File: config.mk
export PLATFORM = asap7
export DESIGN_NAME = mem_lane_ctrl
export DESIGN_NICKNAME = d
export VERILOG_FILES = /design/src/rtl/mem_lane_ctrl.sv
export SDC_FILE = /design/constraint.sdc
export NUM_CORES = 1
export LEC_CHECK = 0
export BUFFER_PORTS_ARGS = -buffer_cell BUFx2_ASAP7_75t_R
export CORE_AREA = 1 1 23.6 23.8
export CORNER = TC
export CTS_CLUSTER_DIAMETER = 25
export DETAILED_ROUTE_END_ITERATION = 16
export DIE_AREA = 0 0 24.6 24.8
export GPL_TIMING_DRIVEN = 0
export PLACE_DENSITY = 0.57
export SETUP_SLACK_MARGIN = 5.0
export SKIP_CTS_REPAIR_TIMING = 1
export SYNTH_ARGS = -nofsm -noshare
export SYNTH_HDL_FRONTEND = slang
export SYNTH_SLANG_ARGS = --single-unit
export TNS_END_PERCENT = 20
File: constraint.sdc
# times in ps, capacitances in fF
create_clock -name clk -period 360 [get_ports clk]
set_clock_uncertainty 15 [all_clocks]
set_input_delay 36 -clock clk [delete_from_list [all_inputs] [get_ports clk]]
set_output_delay 36 -clock clk [all_outputs]
set_load 1 [all_outputs]
File: src/rtl/mem_lane_ctrl.sv
// Data-memory lane controller: steers stores onto byte lanes, extracts and extends loads,
// handshakes with a multi-cycle RAM and optionally splits accesses that straddle a lane word.
module mem_lane_ctrl #(
    parameter int unsigned DATA_W          = 32,
    parameter int unsigned ADDR_W          = 32,
    parameter bit          ALLOW_UNALIGNED = 1'b0
) (
    input  logic                  clk,
    input  logic                  reset,
    input  logic                  req_valid,
    output logic                  req_ready,
    input  logic                  req_we,
    input  logic [1:0]            req_size,
    input  logic                  req_signed,
    input  logic [ADDR_W-1:0]     req_addr,
    input  logic [31:0]           req_wdata,
    output logic                  rsp_valid,
    output logic                  rsp_err,
    output logic [31:0]           rsp_rdata,
    output logic                  mem_en,
    output logic                  mem_we,
    output logic [ADDR_W-1:0]     mem_addr,
    output logic [DATA_W/8-1:0]   mem_be,
    output logic [DATA_W-1:0]     mem_wdata,
    input  logic [DATA_W-1:0]     mem_rdata,
    input  logic                  mem_ack
);

    localparam int unsigned BYTES  = DATA_W / 8;
    localparam int unsigned OFF_W  = $clog2(BYTES);
    localparam int unsigned SPAN_W = OFF_W + 1;
    localparam int unsigned BE2_W  = 2 * BYTES;
    localparam int unsigned WD2_W  = 2 * DATA_W;

    typedef enum logic [1:0] {StIdle, StBeat0, StBeat1, StResp} state_e;

    state_e             state_q;
    logic               we_q;
    logic               signed_q;
    logic               split_q;
    logic [1:0]         size_q;
    logic [OFF_W-1:0]   off_q;
    logic [BYTES-1:0]   be_hi_q;
    logic [DATA_W-1:0]  wd_hi_q;
    logic [DATA_W-1:0]  rd0_q;

    logic [OFF_W-1:0]   req_off;
    logic [3:0]         req_mask;
    logic [3:0]         req_n;
    logic               misaligned;
    logic               req_err;
    logic               req_split;
    logic [31:0]        wdata_m;
    logic [BE2_W-1:0]   be2;
    logic [WD2_W-1:0]   wd2;
    logic               last_ack;
    logic [WD2_W-1:0]   rd2;
    logic [31:0]        rd_raw;
    logic [31:0]        rd_ext;

    assign req_ready = (state_q == StIdle) && !reset;

    always_comb begin
        req_off = req_addr[OFF_W-1:0];
        unique case (req_size)
            2'd0: begin req_mask = 4'b1111; req_n = 4'd4; misaligned = |req_addr[1:0]; end
            2'd1: begin req_mask = 4'b0011; req_n = 4'd2; misaligned = req_addr[0];    end
            2'd2: begin req_mask = 4'b0001; req_n = 4'd1; misaligned = 1'b0;           end
            default: begin req_mask = 4'b0000; req_n = 4'd0; misaligned = 1'b0;        end
        endcase
        req_err   = (req_size == 2'd3) || (misaligned && !ALLOW_UNALIGNED);
        req_split = ({1'b0, req_off} + SPAN_W'(req_n)) > SPAN_W'(BYTES);

        // Bytes beyond the access width are dropped so idle lanes carry zero.
        for (int i = 0; i < 4; i++) begin
            wdata_m[8*i +: 8] = req_wdata[8*i +: 8] & {8{req_mask[i]}};
        end
        be2 = BE2_W'(req_mask) << req_off;
        wd2 = WD2_W'(wdata_m) << {req_off, 3'b000};

        last_ack = mem_ack && ((state_q == StBeat0 && !split_q) || state_q == StBeat1);
        rd2      = (state_q == StBeat1) ? {mem_rdata, rd0_q} : {{DATA_W{1'b0}}, mem_rdata};
        rd_raw   = 32'(rd2 >> {off_q, 3'b000});
        unique case (size_q)
            2'd1:    rd_ext = {{16{signed_q & rd_raw[15]}}, rd_raw[15:0]};
            2'd2:    rd_ext = {{24{signed_q & rd_raw[7]}}, rd_raw[7:0]};
            default: rd_ext = rd_raw;
        endcase
    end

    always_ff @(posedge clk) begin
        if (reset) begin
            state_q   <= StIdle;
            mem_en    <= 1'b0;
            mem_we    <= 1'b0;
            mem_addr  <= '0;
            mem_be    <= '0;
            mem_wdata <= '0;
            rsp_valid <= 1'b0;
            rsp_err   <= 1'b0;
            rsp_rdata <= '0;
            we_q      <= 1'b0;
            signed_q  <= 1'b0;
            split_q   <= 1'b0;
            size_q    <= '0;
            off_q     <= '0;
            be_hi_q   <= '0;
            wd_hi_q   <= '0;
            rd0_q     <= '0;
        end else begin
            rsp_valid <= 1'b0;
            rsp_err   <= 1'b0;
            case (state_q)
                StIdle: begin
                    if (req_valid) begin
                        we_q     <= req_we;
                        signed_q <= req_signed;
                        size_q   <= req_size;
                        off_q    <= req_off;
                        split_q  <= req_split;
                        be_hi_q  <= be2[BE2_W-1:BYTES];
                        wd_hi_q  <= wd2[WD2_W-1:DATA_W];
                        if (req_err) begin
                            state_q   <= StResp;
                            rsp_valid <= 1'b1;
                            rsp_err   <= 1'b1;
                            rsp_rdata <= '0;
                        end else begin
                            state_q   <= StBeat0;
                            mem_en    <= 1'b1;
                            mem_we    <= req_we;
                            mem_addr  <= {req_addr[ADDR_W-1:OFF_W], {OFF_W{1'b0}}};
                            mem_be    <= be2[BYTES-1:0];
                            mem_wdata <= wd2[DATA_W-1:0];
                        end
                    end
                end
                StBeat0: begin
                    // First half of a straddling access: keep mem_en up and move to the next word.
                    if (mem_ack && split_q) begin
                        state_q   <= StBeat1;
                        rd0_q     <= mem_rdata;
                        mem_addr  <= mem_addr + ADDR_W'(BYTES);
                        mem_be    <= be_hi_q;
                        mem_wdata <= wd_hi_q;
                    end
                end
                StResp:  state_q <= StIdle;
                default: ;
            endcase

            if (last_ack) begin
                state_q   <= StResp;
                mem_en    <= 1'b0;
                mem_we    <= 1'b0;
                mem_be    <= '0;
                mem_wdata <= '0;
                rsp_valid <= 1'b1;
                rsp_rdata <= we_q ? 32'd0 : rd_ext;
            end
        end
    end

endmodule

==> tab_implementation.tex, run 1 <==
\begin{tabular}{lr}
\hline
Metric & Value \\
\hline
\multicolumn{2}{l}{\textbf{Run status}} \\
Result of the run & finished clean \\
\multicolumn{2}{l}{\textbf{Floorplanning}} \\
Std-Cell Rows & between 80 and 90 \\
Die extent in y & $\sim$25 um \\
Die outline area & about 600 um2 \\
Starting utilization of the core area & 0.295 \\
Horizontal extent of the die & $\sim$25 um \\
Core region area & 512 um2 \\
I/O pin total & about 210 \\
\multicolumn{2}{l}{\textbf{Synth}} \\
Number of synthesized register bits & 169 \\
Post-synthesis cell count & around 1300 \\
Portion of the post-synthesis area used by sequential elements & 0.326 \\
Count of yosys warnings during synthesis & 1 \\
Syn avg cell area & 0.118 um2 \\
Unique cell type count in the Yosys netlist & 42 \\
Synth Cell Area & $\sim$150 um2 \\
\multicolumn{2}{l}{\textbf{Route}} \\
Detailed-router iteration count before antenna repair & 7 \\
Count of unresolved DRC violations after routing & 0 \\
Total via count after detailed routing & 14400 \\
Wire length on M3 & between 2000 and 2500 um \\
WL M2 & 2020 um \\
Average vias per placed instance & 7.92 \\
Number of nets with antenna violations after detailed routing & 0 \\
Total Wirelength & $\sim$5300 um \\
M4 Wirelength & 575 um \\
Average wire length per cell after detail routing & 2.91 um \\
Detailed Route Iter0 Violations & 420 \\
\multicolumn{2}{l}{\textbf{Timing}} \\
Fmax & about 2.8 GHz \\
Tightest slew margin relative to the limit & 0.728 \\
Actual slew at the worst max-slew pin & 87.2 ps \\
Final number of hold-violating endpoints & 0 \\
Minimum clock period & $\sim$350 ps \\
Period Utilization, post-route & 0.980 \\
Total negative slack for setup checks & 0 ps \\
Final Worst Setup Slack & around 7.1 ps \\
\# setup viols final & 0 \\
Unrepaired setup endpoints after global routing & true \\
Slew Limit Fails & 0 \\
\multicolumn{2}{l}{\textbf{Placed design}} \\
Pre-CTS setup slack & -33.9 ps \\
Final RePlAce weighted congestion & between 0.6 and 0.7 \\
Port Buffers & slightly above 200 \\
Post-detailed-placement half-perimeter wirelength & a little over 4000 um \\
\multicolumn{2}{l}{\textbf{Layout}} \\
Post-route core utilization & 0.371 \\
Share of cells above drive strength 1 & 0.490 \\
Register cell area after layout & about 49 um2 \\
Nets@finish & roughly 1700 \\
Fillers & $\sim$2600 \\
Total area of multi-input combinational cells & around 84 um2 \\
Antenna Cells & 0 \\
Leading cell type in the layout, fill and taps excluded & BUFx2\_ASAP7\_75t\_R \\
Most frequent cells in the layout & BUFx2\_ASAP7\_75t\_R, INVx1\_ASAP7\_75t\_R, DFFHQNx1\_ASAP7\_75t\_R \\
Area growth from synthesis to layout & 25.9\% \\
\multicolumn{2}{l}{\textbf{Global routing}} \\
GRT Overall Usage & 0.100 \\
Wire length of the first global-routing pass & approximately 7400 um \\
Overflow left after global routing & 0 \\
Via count of the first global-routing pass & 12200 \\
Largest net degree at the start of global routing & 17 \\
\multicolumn{2}{l}{\textbf{Clocking}} \\
Root Buffer Master & BUFx8\_ASAP7\_75t\_R \\
TritonCTS Buffers & 17 \\
Number of levels the H-tree was split into & 4 \\
TritonCTS clock tree & done \\
Clock tree buffer depth & 2 \\
Post-CTS clock slew at the launch and capture registers of the worst setup and hold paths & about 14 ps \\
Worst-skew pair later-pin latency & 83 ps \\
\# clock sinks & 169 \\
\multicolumn{2}{l}{\textbf{Worst setup path}} \\
Type of the worst setup path & flop to flop \\
Critical-path cell with the highest stage delay & DFFHQNx2\_ASAP7\_75t\_R \\
Critical Path Sink Type & flop \\
Number of buffer and inverter stages on the critical path & 2 \\
Ordered list of cells on the worst path & BUFx3 -> BUFx2 -> OA211x2 -> OR4x1 -> AO22x1 -> AO33x2 -> AO21x1 \\
Top Family by Delay on Critical Path & compound AO/OA/AOI/OAI gates \\
Type of origin of the critical path & flop \\
Critical path data required time & roughly 420 ps \\
Arrival time at the worst endpoint & 413 ps \\
Maximum fanout encountered on the critical timing path & 10 \\
Largest stage delay, worst path & 77 ps \\
\multicolumn{2}{l}{\textbf{Power}} \\
Leakage power summed over all cells & between 150 and 200 nW \\
Power density of the placed cells & between 9000 and 10000 nW/um2 \\
Worst ir drop on vdd & around 3.8 mV \\
\multicolumn{2}{l}{\textbf{Run}} \\
Max Cap Viol & 0 \\
\multicolumn{2}{l}{\textbf{Worst hold path}} \\
Min-Delay Path Class & input pin to flop \\
\hline
\end{tabular}
[final cells by class]
| cell class | instances | area share |
|---|---|---|
| inverter | 180 | 0.0416 |
| tap | 168 | 0.0258 |
| clock buffer | 23 | 0.0374 |
| sequential | 169 | 0.259 |
| tie | 2 | 0.000460 |
| multi-input combinational | 808 | 0.443 |
| clock inverter | 9 | 0.00867 |
| buffer | 120 | 0.0516 |
| timing repair buffer | 343 | 0.132 |
[routing by layer]
metal  track usage  up-vias
M1               -     5319
M2           0.230     7738
M3           0.195     1146
M4          0.0318      217
M5          0.0326        2
M6               0        0
M7               0        -
[flip-flops by register name, summed over array words and instances, names as in the netlist]
name       flops
be_hi_q        2
mem_addr      30
mem_be         4
mem_en         1
mem_wdata     32
mem_we         1
off_q          2
rd0_q         32
rsp_err        1
rsp_rdata     32
rsp_valid      1
signed_q       1
size_q         2
split_q        1
state_q        2
wd_hi_q       24
we_q           1
[worst paths after layout]
check | from | to | slack, ps | depth (start not counted)
setup reg to reg | state_q[1] | rsp_rdata[18] | 7 | 7
hold / removal | req_valid | state_q[0] | 4 | 4
setup / recovery | state_q[1] | rsp_rdata[18] | 7 | 7
hold reg to reg | mem_addr[29] | mem_addr[29] | 52 | 1
[cells by family (layout without fill, tap and decap cells)]
logic type | after synthesis | in the layout | share of synthesized area
other cells | 1 | 2 | 0.000290
compound gates | 450 | 450 | 0.343
fa+ha+maj | 1 | 1 | 0.000869
buf+inv | 300 | 675 | 0.116
flops | 169 | 169 | 0.326
xor+xnor | 1 | 1 | 0.00106
simple gates | 356 | 356 | 0.213
[through the flow]
| step | cells | power, mW | cell area [um2] | hold slack, ps |
|---|---|---|---|---|
| floorplan | 1279 | 0.989 | 151 | 31.4 |
| global placement | 1650 | 1.11 | 171 | 49.5 |
| detailed placement | 1650 | 1.11 | 171 | 49.8 |
| CTS | 1682 | 1.82 | 180 | -39.2 |
| global route | 1822 | 1.89 | 190 | -0.290 |
| finish | 1822 | 1.84 | 190 | 4.18 |
[cell usage after synthesis (all sizes together)]
cell type | number | area share
AND3 | 43 | 0.025
OAI21 | 14 | 0.011
OR5 | 2 | 0.0015
AOI21 | 13 | 0.010
OA222 | 1 | 0.0012
AND2 | 82 | 0.048
AOI221 | 2 | 0.0027
OR3 | 63 | 0.037
AO33 | 7 | 0.0068
OA211 | 151 | 0.12
TIELO | 1 | 0.00029
OA21 | 32 | 0.022
DFFHQN | 169 | 0.33
AOI22 | 9 | 0.0087
NAND2 | 73 | 0.043
AO21 | 103 | 0.060
AND4 | 19 | 0.013
BUF | 120 | 0.064
AO32 | 45 | 0.035
AO221 | 29 | 0.028
MAJ | 1 | 0.00087
AO222 | 8 | 0.0093
OR2 | 16 | 0.0093
XNOR2 | 1 | 0.0011
OA22 | 1 | 0.00097
INV | 180 | 0.052
OR4 | 27 | 0.019
OAI22 | 5 | 0.0048
AOI211 | 2 | 0.0023
AO22 | 28 | 0.024
NOR2 | 31 | 0.018
[report_power, final]
group	total, mW	switching, mW	leakage, nW	internal [mW]
logic	0.500	0.261	132	0.238
registers	0.630	0.0207	37.3	0.610
clock network	0.714	0.274	12.6	0.440
[tightest hold or removal path: cells and delay by family]
family,cells,cell delay (ps)
AO/OA/AOI/OAI,2,38
buffers and inverters,2,38
Power figures use the tool's default switching activity.
==> run 2: changes to the inputs <==
--- a/config.mk
+++ b/config.mk
@@ -5,14 +5,15 @@
 export SDC_FILE = /design/constraint.sdc
 export NUM_CORES = 1
 export LEC_CHECK = 0
+export ABC_AREA = 1
 export BUFFER_PORTS_ARGS = -buffer_cell BUFx2_ASAP7_75t_R
-export CORE_AREA = 1 1 23.6 23.8
+export CORE_AREA = 1 1 24.6 24.8
 export CORNER = TC
 export CTS_CLUSTER_DIAMETER = 25
 export DETAILED_ROUTE_END_ITERATION = 16
-export DIE_AREA = 0 0 24.6 24.8
+export DIE_AREA = 0 0 25.6 25.8
 export GPL_TIMING_DRIVEN = 0
-export PLACE_DENSITY = 0.57
+export PLACE_DENSITY = 0.56
 export SETUP_SLACK_MARGIN = 5.0
 export SKIP_CTS_REPAIR_TIMING = 1
 export SYNTH_ARGS = -nofsm -noshare
==> run 2 against run 1 <==
Effect of this change:
- count of clock-buffer cells in the layout decreased by 1
- worst setup slack gained 5.9 ps
- synthesized area grew 9.3%
- die area up 8.3%
- largest cell class unchanged
==> tab_implementation.tex, run 2 <==
\begin{tabular}{lr}
\hline
Metric & Value \\
\hline
\multicolumn{2}{l}{\textbf{Route}} \\
Average vias per placed instance & approximately 7 \\
Count of unresolved DRC violations after routing & 0 \\
Detailed-router iteration count before antenna repair & 4 \\
M4 Wirelength & around 550 um \\
Number of nets with antenna violations after detailed routing & 0 \\
Average wire length per cell after detail routing & approximately 2.7 um \\
WL M2 & 2100 um \\
Total Wirelength & 5350 um \\
Wire length on M3 & between 2000 and 3000 um \\
Total via count after detailed routing & $\sim$15000 \\
Detailed Route Iter0 Violations & 252 \\
\multicolumn{2}{l}{\textbf{Run status}} \\
Result of the run & finished clean \\
\multicolumn{2}{l}{\textbf{Clocking}} \\
Worst-skew pair later-pin latency & around 87 ps \\
\# clock sinks & 169 \\
Clock tree buffer depth & 2 \\
TritonCTS Buffers & 17 \\
Number of levels the H-tree was split into & 4 \\
Root Buffer Master & BUFx8\_ASAP7\_75t\_R \\
Post-CTS clock slew at the launch and capture registers of the worst setup and hold paths & 15 ps \\
TritonCTS clock tree & done \\
\multicolumn{2}{l}{\textbf{Layout}} \\
Register cell area after layout & roughly 50 um2 \\
Leading registers by flop count & mem\_wdata: 32 flops, rd0\_q: 32 flops, rsp\_rdata: 32 flops \\
Fillers & 2767 \\
Leading cell type in the layout, fill and taps excluded & BUFx2\_ASAP7\_75t\_R \\
Total area of multi-input combinational cells & 98.7 um2 \\
Area growth from synthesis to layout & 25.4\% \\
Antenna Cells & 0 \\
Nets@finish & $\sim$1900 \\
Cell area after layout & 207 um2 \\
Most frequent cells in the layout & BUFx2\_ASAP7\_75t\_R, INVx1\_ASAP7\_75t\_R, AOI21x1\_ASAP7\_75t\_R \\
Share of cells above drive strength 1 & 0.396 \\
\multicolumn{2}{l}{\textbf{Timing}} \\
Period Utilization, post-route & 0.964 \\
Minimum clock period & between 300 and 400 ps \\
Final Worst Setup Slack & 13.0 ps \\
Tightest slew margin relative to the limit & 0.650 \\
\# setup viols final & 0 \\
Unrepaired setup endpoints after global routing & true \\
Fmax & 2.88 GHz \\
Actual slew at the worst max-slew pin & approximately 110 ps \\
Slew Limit Fails & 0 \\
Final number of hold-violating endpoints & 0 \\
\multicolumn{2}{l}{\textbf{Floorplanning}} \\
Starting utilization of the core area & 0.298 \\
Die extent in y & 25.8 um \\
Horizontal extent of the die & between 20 and 30 um \\
Std-Cell Rows & 87 \\
Die outline area & between 600 and 700 um2 \\
Core region area & roughly 550 um2 \\
I/O pin total & between 200 and 250 \\
\multicolumn{2}{l}{\textbf{Power}} \\
Sum of internal, switching and leakage power & $\sim$2.3 mW \\
Worst ir drop on vdd & 3.29 mV \\
Leakage power summed over all cells & between 150 and 200 nW \\
Power density of the placed cells & about 11000 nW/um2 \\
\multicolumn{2}{l}{\textbf{Synth}} \\
Portion of the post-synthesis area used by sequential elements & 0.299 \\
Synth Cell Area & between 150 and 200 um2 \\
Post-synthesis cell count & $\sim$1400 \\
Syn avg cell area & 0.116 um2 \\
Count of yosys warnings during synthesis & 1 \\
Top cells by count, synth & INVx1\_ASAP7\_75t\_R, AOI21x1\_ASAP7\_75t\_R, DFFHQNx1\_ASAP7\_75t\_R, NAND2x1\_ASAP7\_75t\_R, AO21x1\_ASAP7\_75t\_R \\
Fraction of synthesized cell area taken by the top area cell type & 0.299 \\
Area contributors post-synth & DFFHQNx1\_ASAP7\_75t\_R, AOI21x1\_ASAP7\_75t\_R, NAND2x1\_ASAP7\_75t\_R \\
Unique cell type count in the Yosys netlist & 37 \\
Top cell type by total area after synthesis & DFFHQNx1\_ASAP7\_75t\_R \\
Number of synthesized register bits & between 150 and 200 \\
Share of synthesized flip-flops with an asynchronous set or reset & 0 \\
Count leader, synth & INVx1\_ASAP7\_75t\_R \\
Most used flip-flop cell after synthesis & DFFHQNx1\_ASAP7\_75t\_R \\
\multicolumn{2}{l}{\textbf{Placed design}} \\
Pre-CTS setup slack & roughly 4.4 ps \\
Cell area after placement & roughly 190 um2 \\
Final RePlAce weighted congestion & 0.597 \\
Post-detailed-placement half-perimeter wirelength & a little over 4000 um \\
Port Buffers & between 200 and 250 \\
\multicolumn{2}{l}{\textbf{Worst setup path}} \\
Largest stage delay, worst path & 78 ps \\
Type of origin of the critical path & flop \\
Maximum fanout encountered on the critical timing path & 10 \\
Type of the worst setup path & flop to flop \\
Critical path data required time & 408 ps \\
Critical-path cell with the highest stage delay & DFFHQNx2\_ASAP7\_75t\_R \\
Arrival time at the worst endpoint & 395 ps \\
Ordered list of cells on the worst path & INVx2 -> NAND2x2 -> AO221x1 -> BUFx3 -> NOR2x2 -> BUFx2 -> OAI21x1 -> AOI21x1 \\
Critical Path Sink Type & flop \\
\multicolumn{2}{l}{\textbf{Global routing}} \\
Via count of the first global-routing pass & roughly 13000 \\
M3 track demand over resource in global routing & 0.187 \\
Wire length of the first global-routing pass & around 7500 um \\
GR Layer Usage M2 & 0.220 \\
Largest net degree at the start of global routing & 17 \\
Overflow left after global routing & 0 \\
Grt peak-use layer & M2 \\
M4 Track Usage GR & 0.0331 \\
GRT Overall Usage & 0.0947 \\
\multicolumn{2}{l}{\textbf{Run}} \\
Max Cap Viol & 0 \\
\multicolumn{2}{l}{\textbf{Worst hold path}} \\
Min-Delay Path Class & input pin to flop \\
\hline
\end{tabular}
==> run 2: per-layer routing <==
metal | part of all wire | up-vias
M1 | - | 5546
M2 | 0.39 | 7938
M3 | 0.48 | 916
M4 | 0.10 | 129
M5 | 0.023 | 2
M6 | 0.00019 | 0
M7 | 0 | -
==> run 2: worst max-delay path: cells and delay by family (launching register included) <==
family,cells,cell delay [ps]
buf+inv,3,107
compound gates,3,73
flops,1,78
simple gates,2,45
==> run 2: kinds of logic (layout without fill, tap and decap cells) <==
| group | Yosys count | count (layout) | share of synthesized area |
|---|---|---|---|
| and+or+nand+nor | 391 | 391 | 0.218 |
| other | 1 | 2 | 0.000265 |
| xor gates and xnor gates | 6 | 6 | 0.00583 |
| AOI/OAI and AO/OA | 559 | 559 | 0.374 |
| buffers and inverters | 291 | 714 | 0.103 |
| DFF | 169 | 169 | 0.299 |
==> run 2: final cells by class <==
class | count | share of cell area
Sequential cell | 169 | 0.238
Clock inverter | 8 | 0.00620
Tie cell | 2 | 0.000423
Inverter | 188 | 0.0408
Tap cell | 174 | 0.0245
Timing Repair Buffer | 393 | 0.138
Clock buffer | 22 | 0.0329
Multi-Input combinational cell | 956 | 0.477
Buffer | 103 | 0.0420
==> run 2: power breakdown <==
part	switching, mW	leakage [nW]	internal (mW)	total, mW
Combinational	0.564	138	0.360	0.924
Clock	0.266	11.9	0.420	0.686
Sequential	0.0436	37.4	0.669	0.712
==> run 2: final timing paths <==
check	startpoint	end	slack (ps)	depth (start not counted)
max	state_q[1]	rsp_rdata[19]	13	8
min	req_wdata[9]	mem_wdata[9]	4	4
max reg2reg	state_q[1]	rsp_rdata[19]	13	8
min reg2reg	rd0_q[18]	rd0_q[18]	38	1
==> run 2: through the flow <==
stage / hold WS (ps) / util / cells / TNS, ps
after CTS: -44.0 / 0.349 / 1827 / 0
after floorplan: 29.7 / - / 1418 / 0
after detailed placement: 38.2 / 0.335 / 1797 / 0
final: 3.90 / 0.374 / 2015 / 0
after global routing: 0.393 / 0.374 / 2015 / -0.629
after global placement: 37.7 / 0.335 / 1797 / 0
==> run 3: changes to the inputs <==
--- a/config.mk
+++ b/config.mk
@@ -13,7 +13,9 @@
 export DETAILED_ROUTE_END_ITERATION = 16
 export DIE_AREA = 0 0 25.6 25.8
 export GPL_TIMING_DRIVEN = 0
-export PLACE_DENSITY = 0.56
+export HOLD_SLACK_MARGIN = 15.0
+export PLACE_DENSITY = 0.58
+export RECOVER_POWER = 100
 export SETUP_SLACK_MARGIN = 5.0
 export SKIP_CTS_REPAIR_TIMING = 1
 export SYNTH_ARGS = -nofsm -noshare
==> constraint.sdc (replaced) <==
# times in ps, capacitances in fF
create_clock -name clk -period 300 [get_ports clk]
set_clock_uncertainty 15 [all_clocks]
set_input_delay 30 -clock clk [delete_from_list [all_inputs] [get_ports clk]]
set_output_delay 30 -clock clk [all_outputs]
set_load 1 [all_outputs]
==> run 3 against run 2 <==
Effect of this change:
- the flow now finishes with violations (setup timing)
- utilization grew 3.4 points
- combinational power grew 35%
- clock power grew 26%
- sequential power grew 20%
- total power grew 28%
- critical path type unchanged
- critical endpoint is now mem_addr[12]
==> tab_implementation.tex, run 3 (synthesis results as in run 2) <==
\begin{tabular}{lr}
\hline
Metric & Value \\
\hline
\multicolumn{2}{l}{\textbf{Worst setup path}} \\
Critical path data required time & approximately 360 ps \\
Type of origin of the critical path & flop \\
Terminus of the critical flop-to-flop path & mem\_addr[12] \\
Worst Setup SP & state\_q[0] \\
Type of the worst setup path & flop to flop \\
Arrival time at the worst endpoint & between 300 and 400 ps \\
Worst r2r path cells & 11 \\
Critical Path Sink Type & flop \\
Capture point of the worst path & mem\_addr[12] \\
Maximum fanout encountered on the critical timing path & 7 \\
Reg-to-reg setup timing slack & -20 ps \\
Reg-to-reg startpoint & state\_q[0] \\
\multicolumn{2}{l}{\textbf{Clocking}} \\
Post-CTS clock slew at the launch and capture registers of the worst setup and hold paths & between 15 and 20 ps \\
Worst-skew pair later-pin latency & approximately 87 ps \\
Clock tree buffer depth & 2 \\
Number of levels the H-tree was split into & 4 \\
Root Buffer Master & BUFx8\_ASAP7\_75t\_R \\
TritonCTS Buffers & 17 \\
\# clock sinks & about 170 \\
TritonCTS clock tree & done \\
\multicolumn{2}{l}{\textbf{Timing}} \\
Minimum clock period & $\sim$320 ps \\
Final number of hold-violating endpoints & 0 \\
Tightest slew margin relative to the limit & 0.667 \\
Total negative slack for setup checks & -780 ps \\
Actual slew at the worst max-slew pin & around 110 ps \\
Period Utilization, post-route & 1.07 \\
Fmax & between 3 and 4 GHz \\
Final Worst Setup Slack & -19.9 ps \\
\# setup viols final & 96 \\
Slew Limit Fails & 0 \\
Unrepaired setup endpoints after global routing & true \\
\multicolumn{2}{l}{\textbf{Placed design}} \\
Post-placement cell count & 1797 \\
Port Buffers & between 200 and 250 \\
Post-detailed-placement half-perimeter wirelength & between 4000 and 5000 um \\
Pre-CTS setup slack & -33.1 ps \\
Final RePlAce weighted congestion & around 0.6 \\
\multicolumn{2}{l}{\textbf{Worst hold path}} \\
Min-Delay Path Class & input pin to flop \\
\multicolumn{2}{l}{\textbf{Global routing}} \\
Via count of the first global-routing pass & about 12000 \\
Overflow left after global routing & 0 \\
GRT Overall Usage & 0.0943 \\
Wire length of the first global-routing pass & about 7500 um \\
Largest net degree at the start of global routing & 20 \\
\multicolumn{2}{l}{\textbf{Layout}} \\
Antenna Cells & 0 \\
Non-filler cells in the finished layout & about 2200 \\
Leading registers by flop count & mem\_wdata: 32 flops, rd0\_q: 32 flops, rsp\_rdata: 32 flops \\
Area growth from synthesis to layout & 36.8\% \\
Fillers & 2722 \\
Post-route core utilization & 0.408 \\
Share of cells above drive strength 1 & 0.452 \\
Most frequent cells in the layout & BUFx2\_ASAP7\_75t\_R, INVx1\_ASAP7\_75t\_R, AOI21x1\_ASAP7\_75t\_R \\
Nets@finish & between 2000 and 2500 \\
Leading cell type in the layout, fill and taps excluded & BUFx2\_ASAP7\_75t\_R \\
\multicolumn{2}{l}{\textbf{Route}} \\
Detailed Route Iter0 Violations & a little under 300 \\
Count of unresolved DRC violations after routing & 0 \\
Wire length on M3 & $\sim$2700 um \\
Average vias per placed instance & approximately 7 \\
M4 Wirelength & 603 um \\
Total Wirelength & $\sim$5500 um \\
Average wire length per cell after detail routing & roughly 2.5 um \\
Detailed-router iteration count before antenna repair & 4 \\
WL M2 & roughly 2100 um \\
Total via count after detailed routing & between 15000 and 20000 \\
Number of nets with antenna violations after detailed routing & 0 \\
Highest metal layer with signal wires & M5 \\
\multicolumn{2}{l}{\textbf{Floorplanning}} \\
Horizontal extent of the die & 25.6 um \\
Starting utilization of the core area & 0.298 \\
Std-Cell Rows & slightly below 90 \\
Die extent in y & $\sim$26 um \\
Core region area & around 550 um2 \\
I/O pin total & $\sim$210 \\
Die outline area & around 660 um2 \\
\multicolumn{2}{l}{\textbf{Power}} \\
Power density of the placed cells & between 10000 and 15000 nW/um2 \\
Sum of internal, switching and leakage power & approximately 3.0 mW \\
Leakage power summed over all cells & about 210 nW \\
Worst ir drop on vdd & 5.73 mV \\
\multicolumn{2}{l}{\textbf{Run status}} \\
Result of the run & complete, but fails checks \\
Violated checks & setup timing \\
\multicolumn{2}{l}{\textbf{Run}} \\
Max Cap Viol & 0 \\
\hline
\end{tabular}
-- run 3: cell count changes in the layout (fill, tap and decap cells not counted), moves of 3 or more --
cell                   previous run  this run
INVx5_ASAP7_75t_R                 5         1
INVx8_ASAP7_75t_R                 0         3
NOR2x1_ASAP7_75t_R               70        67
NOR2x2_ASAP7_75t_R                4         7
BUFx4f_ASAP7_75t_R                5        11
CKINVDCx8_ASAP7_75t_R             0         5
AND3x1_ASAP7_75t_R               48        45
BUFx12f_ASAP7_75t_R               1         9
BUFx6f_ASAP7_75t_R                7        27
BUFx3_ASAP7_75t_R                15        49
BUFx2_ASAP7_75t_R               468       565
-- run 3: final cells by class --
class                           count  area, um2  area share
Buffer                            102       10.9      0.0481
Clock buffer                       20       6.39      0.0283
Clock inverter                     12       3.47      0.0154
Inverter                          188       8.69      0.0385
Multi-Input combinational cell    956       99.2       0.439
Sequential cell                   169       49.3       0.218
Tap cell                          174       5.07      0.0225
Tie cell                            2     0.0875    0.000388
Timing Repair Buffer              562       42.7       0.189
-- run 3: per-stage QoR --
stage                     hold WS (ps)  area, um2
after global routing              11.4        226
after detailed placement          37.9        186
after floorplan                   23.6        166
after CTS                        -49.5        196
final                             13.3        226
after global placement            37.7        186
-- run 3: report_power, final --
part / internal (mW) / switching, mW / leakage (nW)
Clock: 0.496 / 0.365 / 12.6
Sequential: 0.801 / 0.0513 / 37.4
Combinational: 0.538 / 0.711 / 163
-- run 3: routing by layer --
metal,up-vias,global-route usage
M1,5884,-
M2,8238,0.221
M3,1021,0.184
M4,123,0.0336
M5,0,0.0213
M6,0,0
M7,-,0
-- run 3: worst min path at each step --
stage                  start           end  slack, ps  depth (start not counted)
5_1_grt        mem_rdata[10]     rd0_q[10]         11                          6
6_report       mem_rdata[10]     rd0_q[10]         13                          6
3_5_place_dp    mem_wdata[0]  mem_wdata[0]         38                          1
3_3_place_gp       rd0_q[18]     rd0_q[18]         38                          1
2_1_floorplan   req_addr[18]  mem_addr[18]         24                          2
4_1_cts         req_addr[28]  mem_addr[28]        -49                          3
-- run 3: worst max-delay path, stage by stage (launching register included) --
cell and delay (ps):
DFFHQNx1_ASAP7_75t_R 54, BUFx12_ASAP7_75t_R 30, INVx11_ASAP7_75t_R 10, NAND2x2_ASAP7_75t_R 16, INVx3_ASAP7_75t_R 11, AND3x4_ASAP7_75t_R 25, AOI21x1_ASAP7_75t_R 33, BUFx6f_ASAP7_75t_R 37
BUFx6f_ASAP7_75t_R 22, NOR2x2_ASAP7_75t_R 10, AO21x1_ASAP7_75t_R 24, NOR2x1_ASAP7_75t_R 10
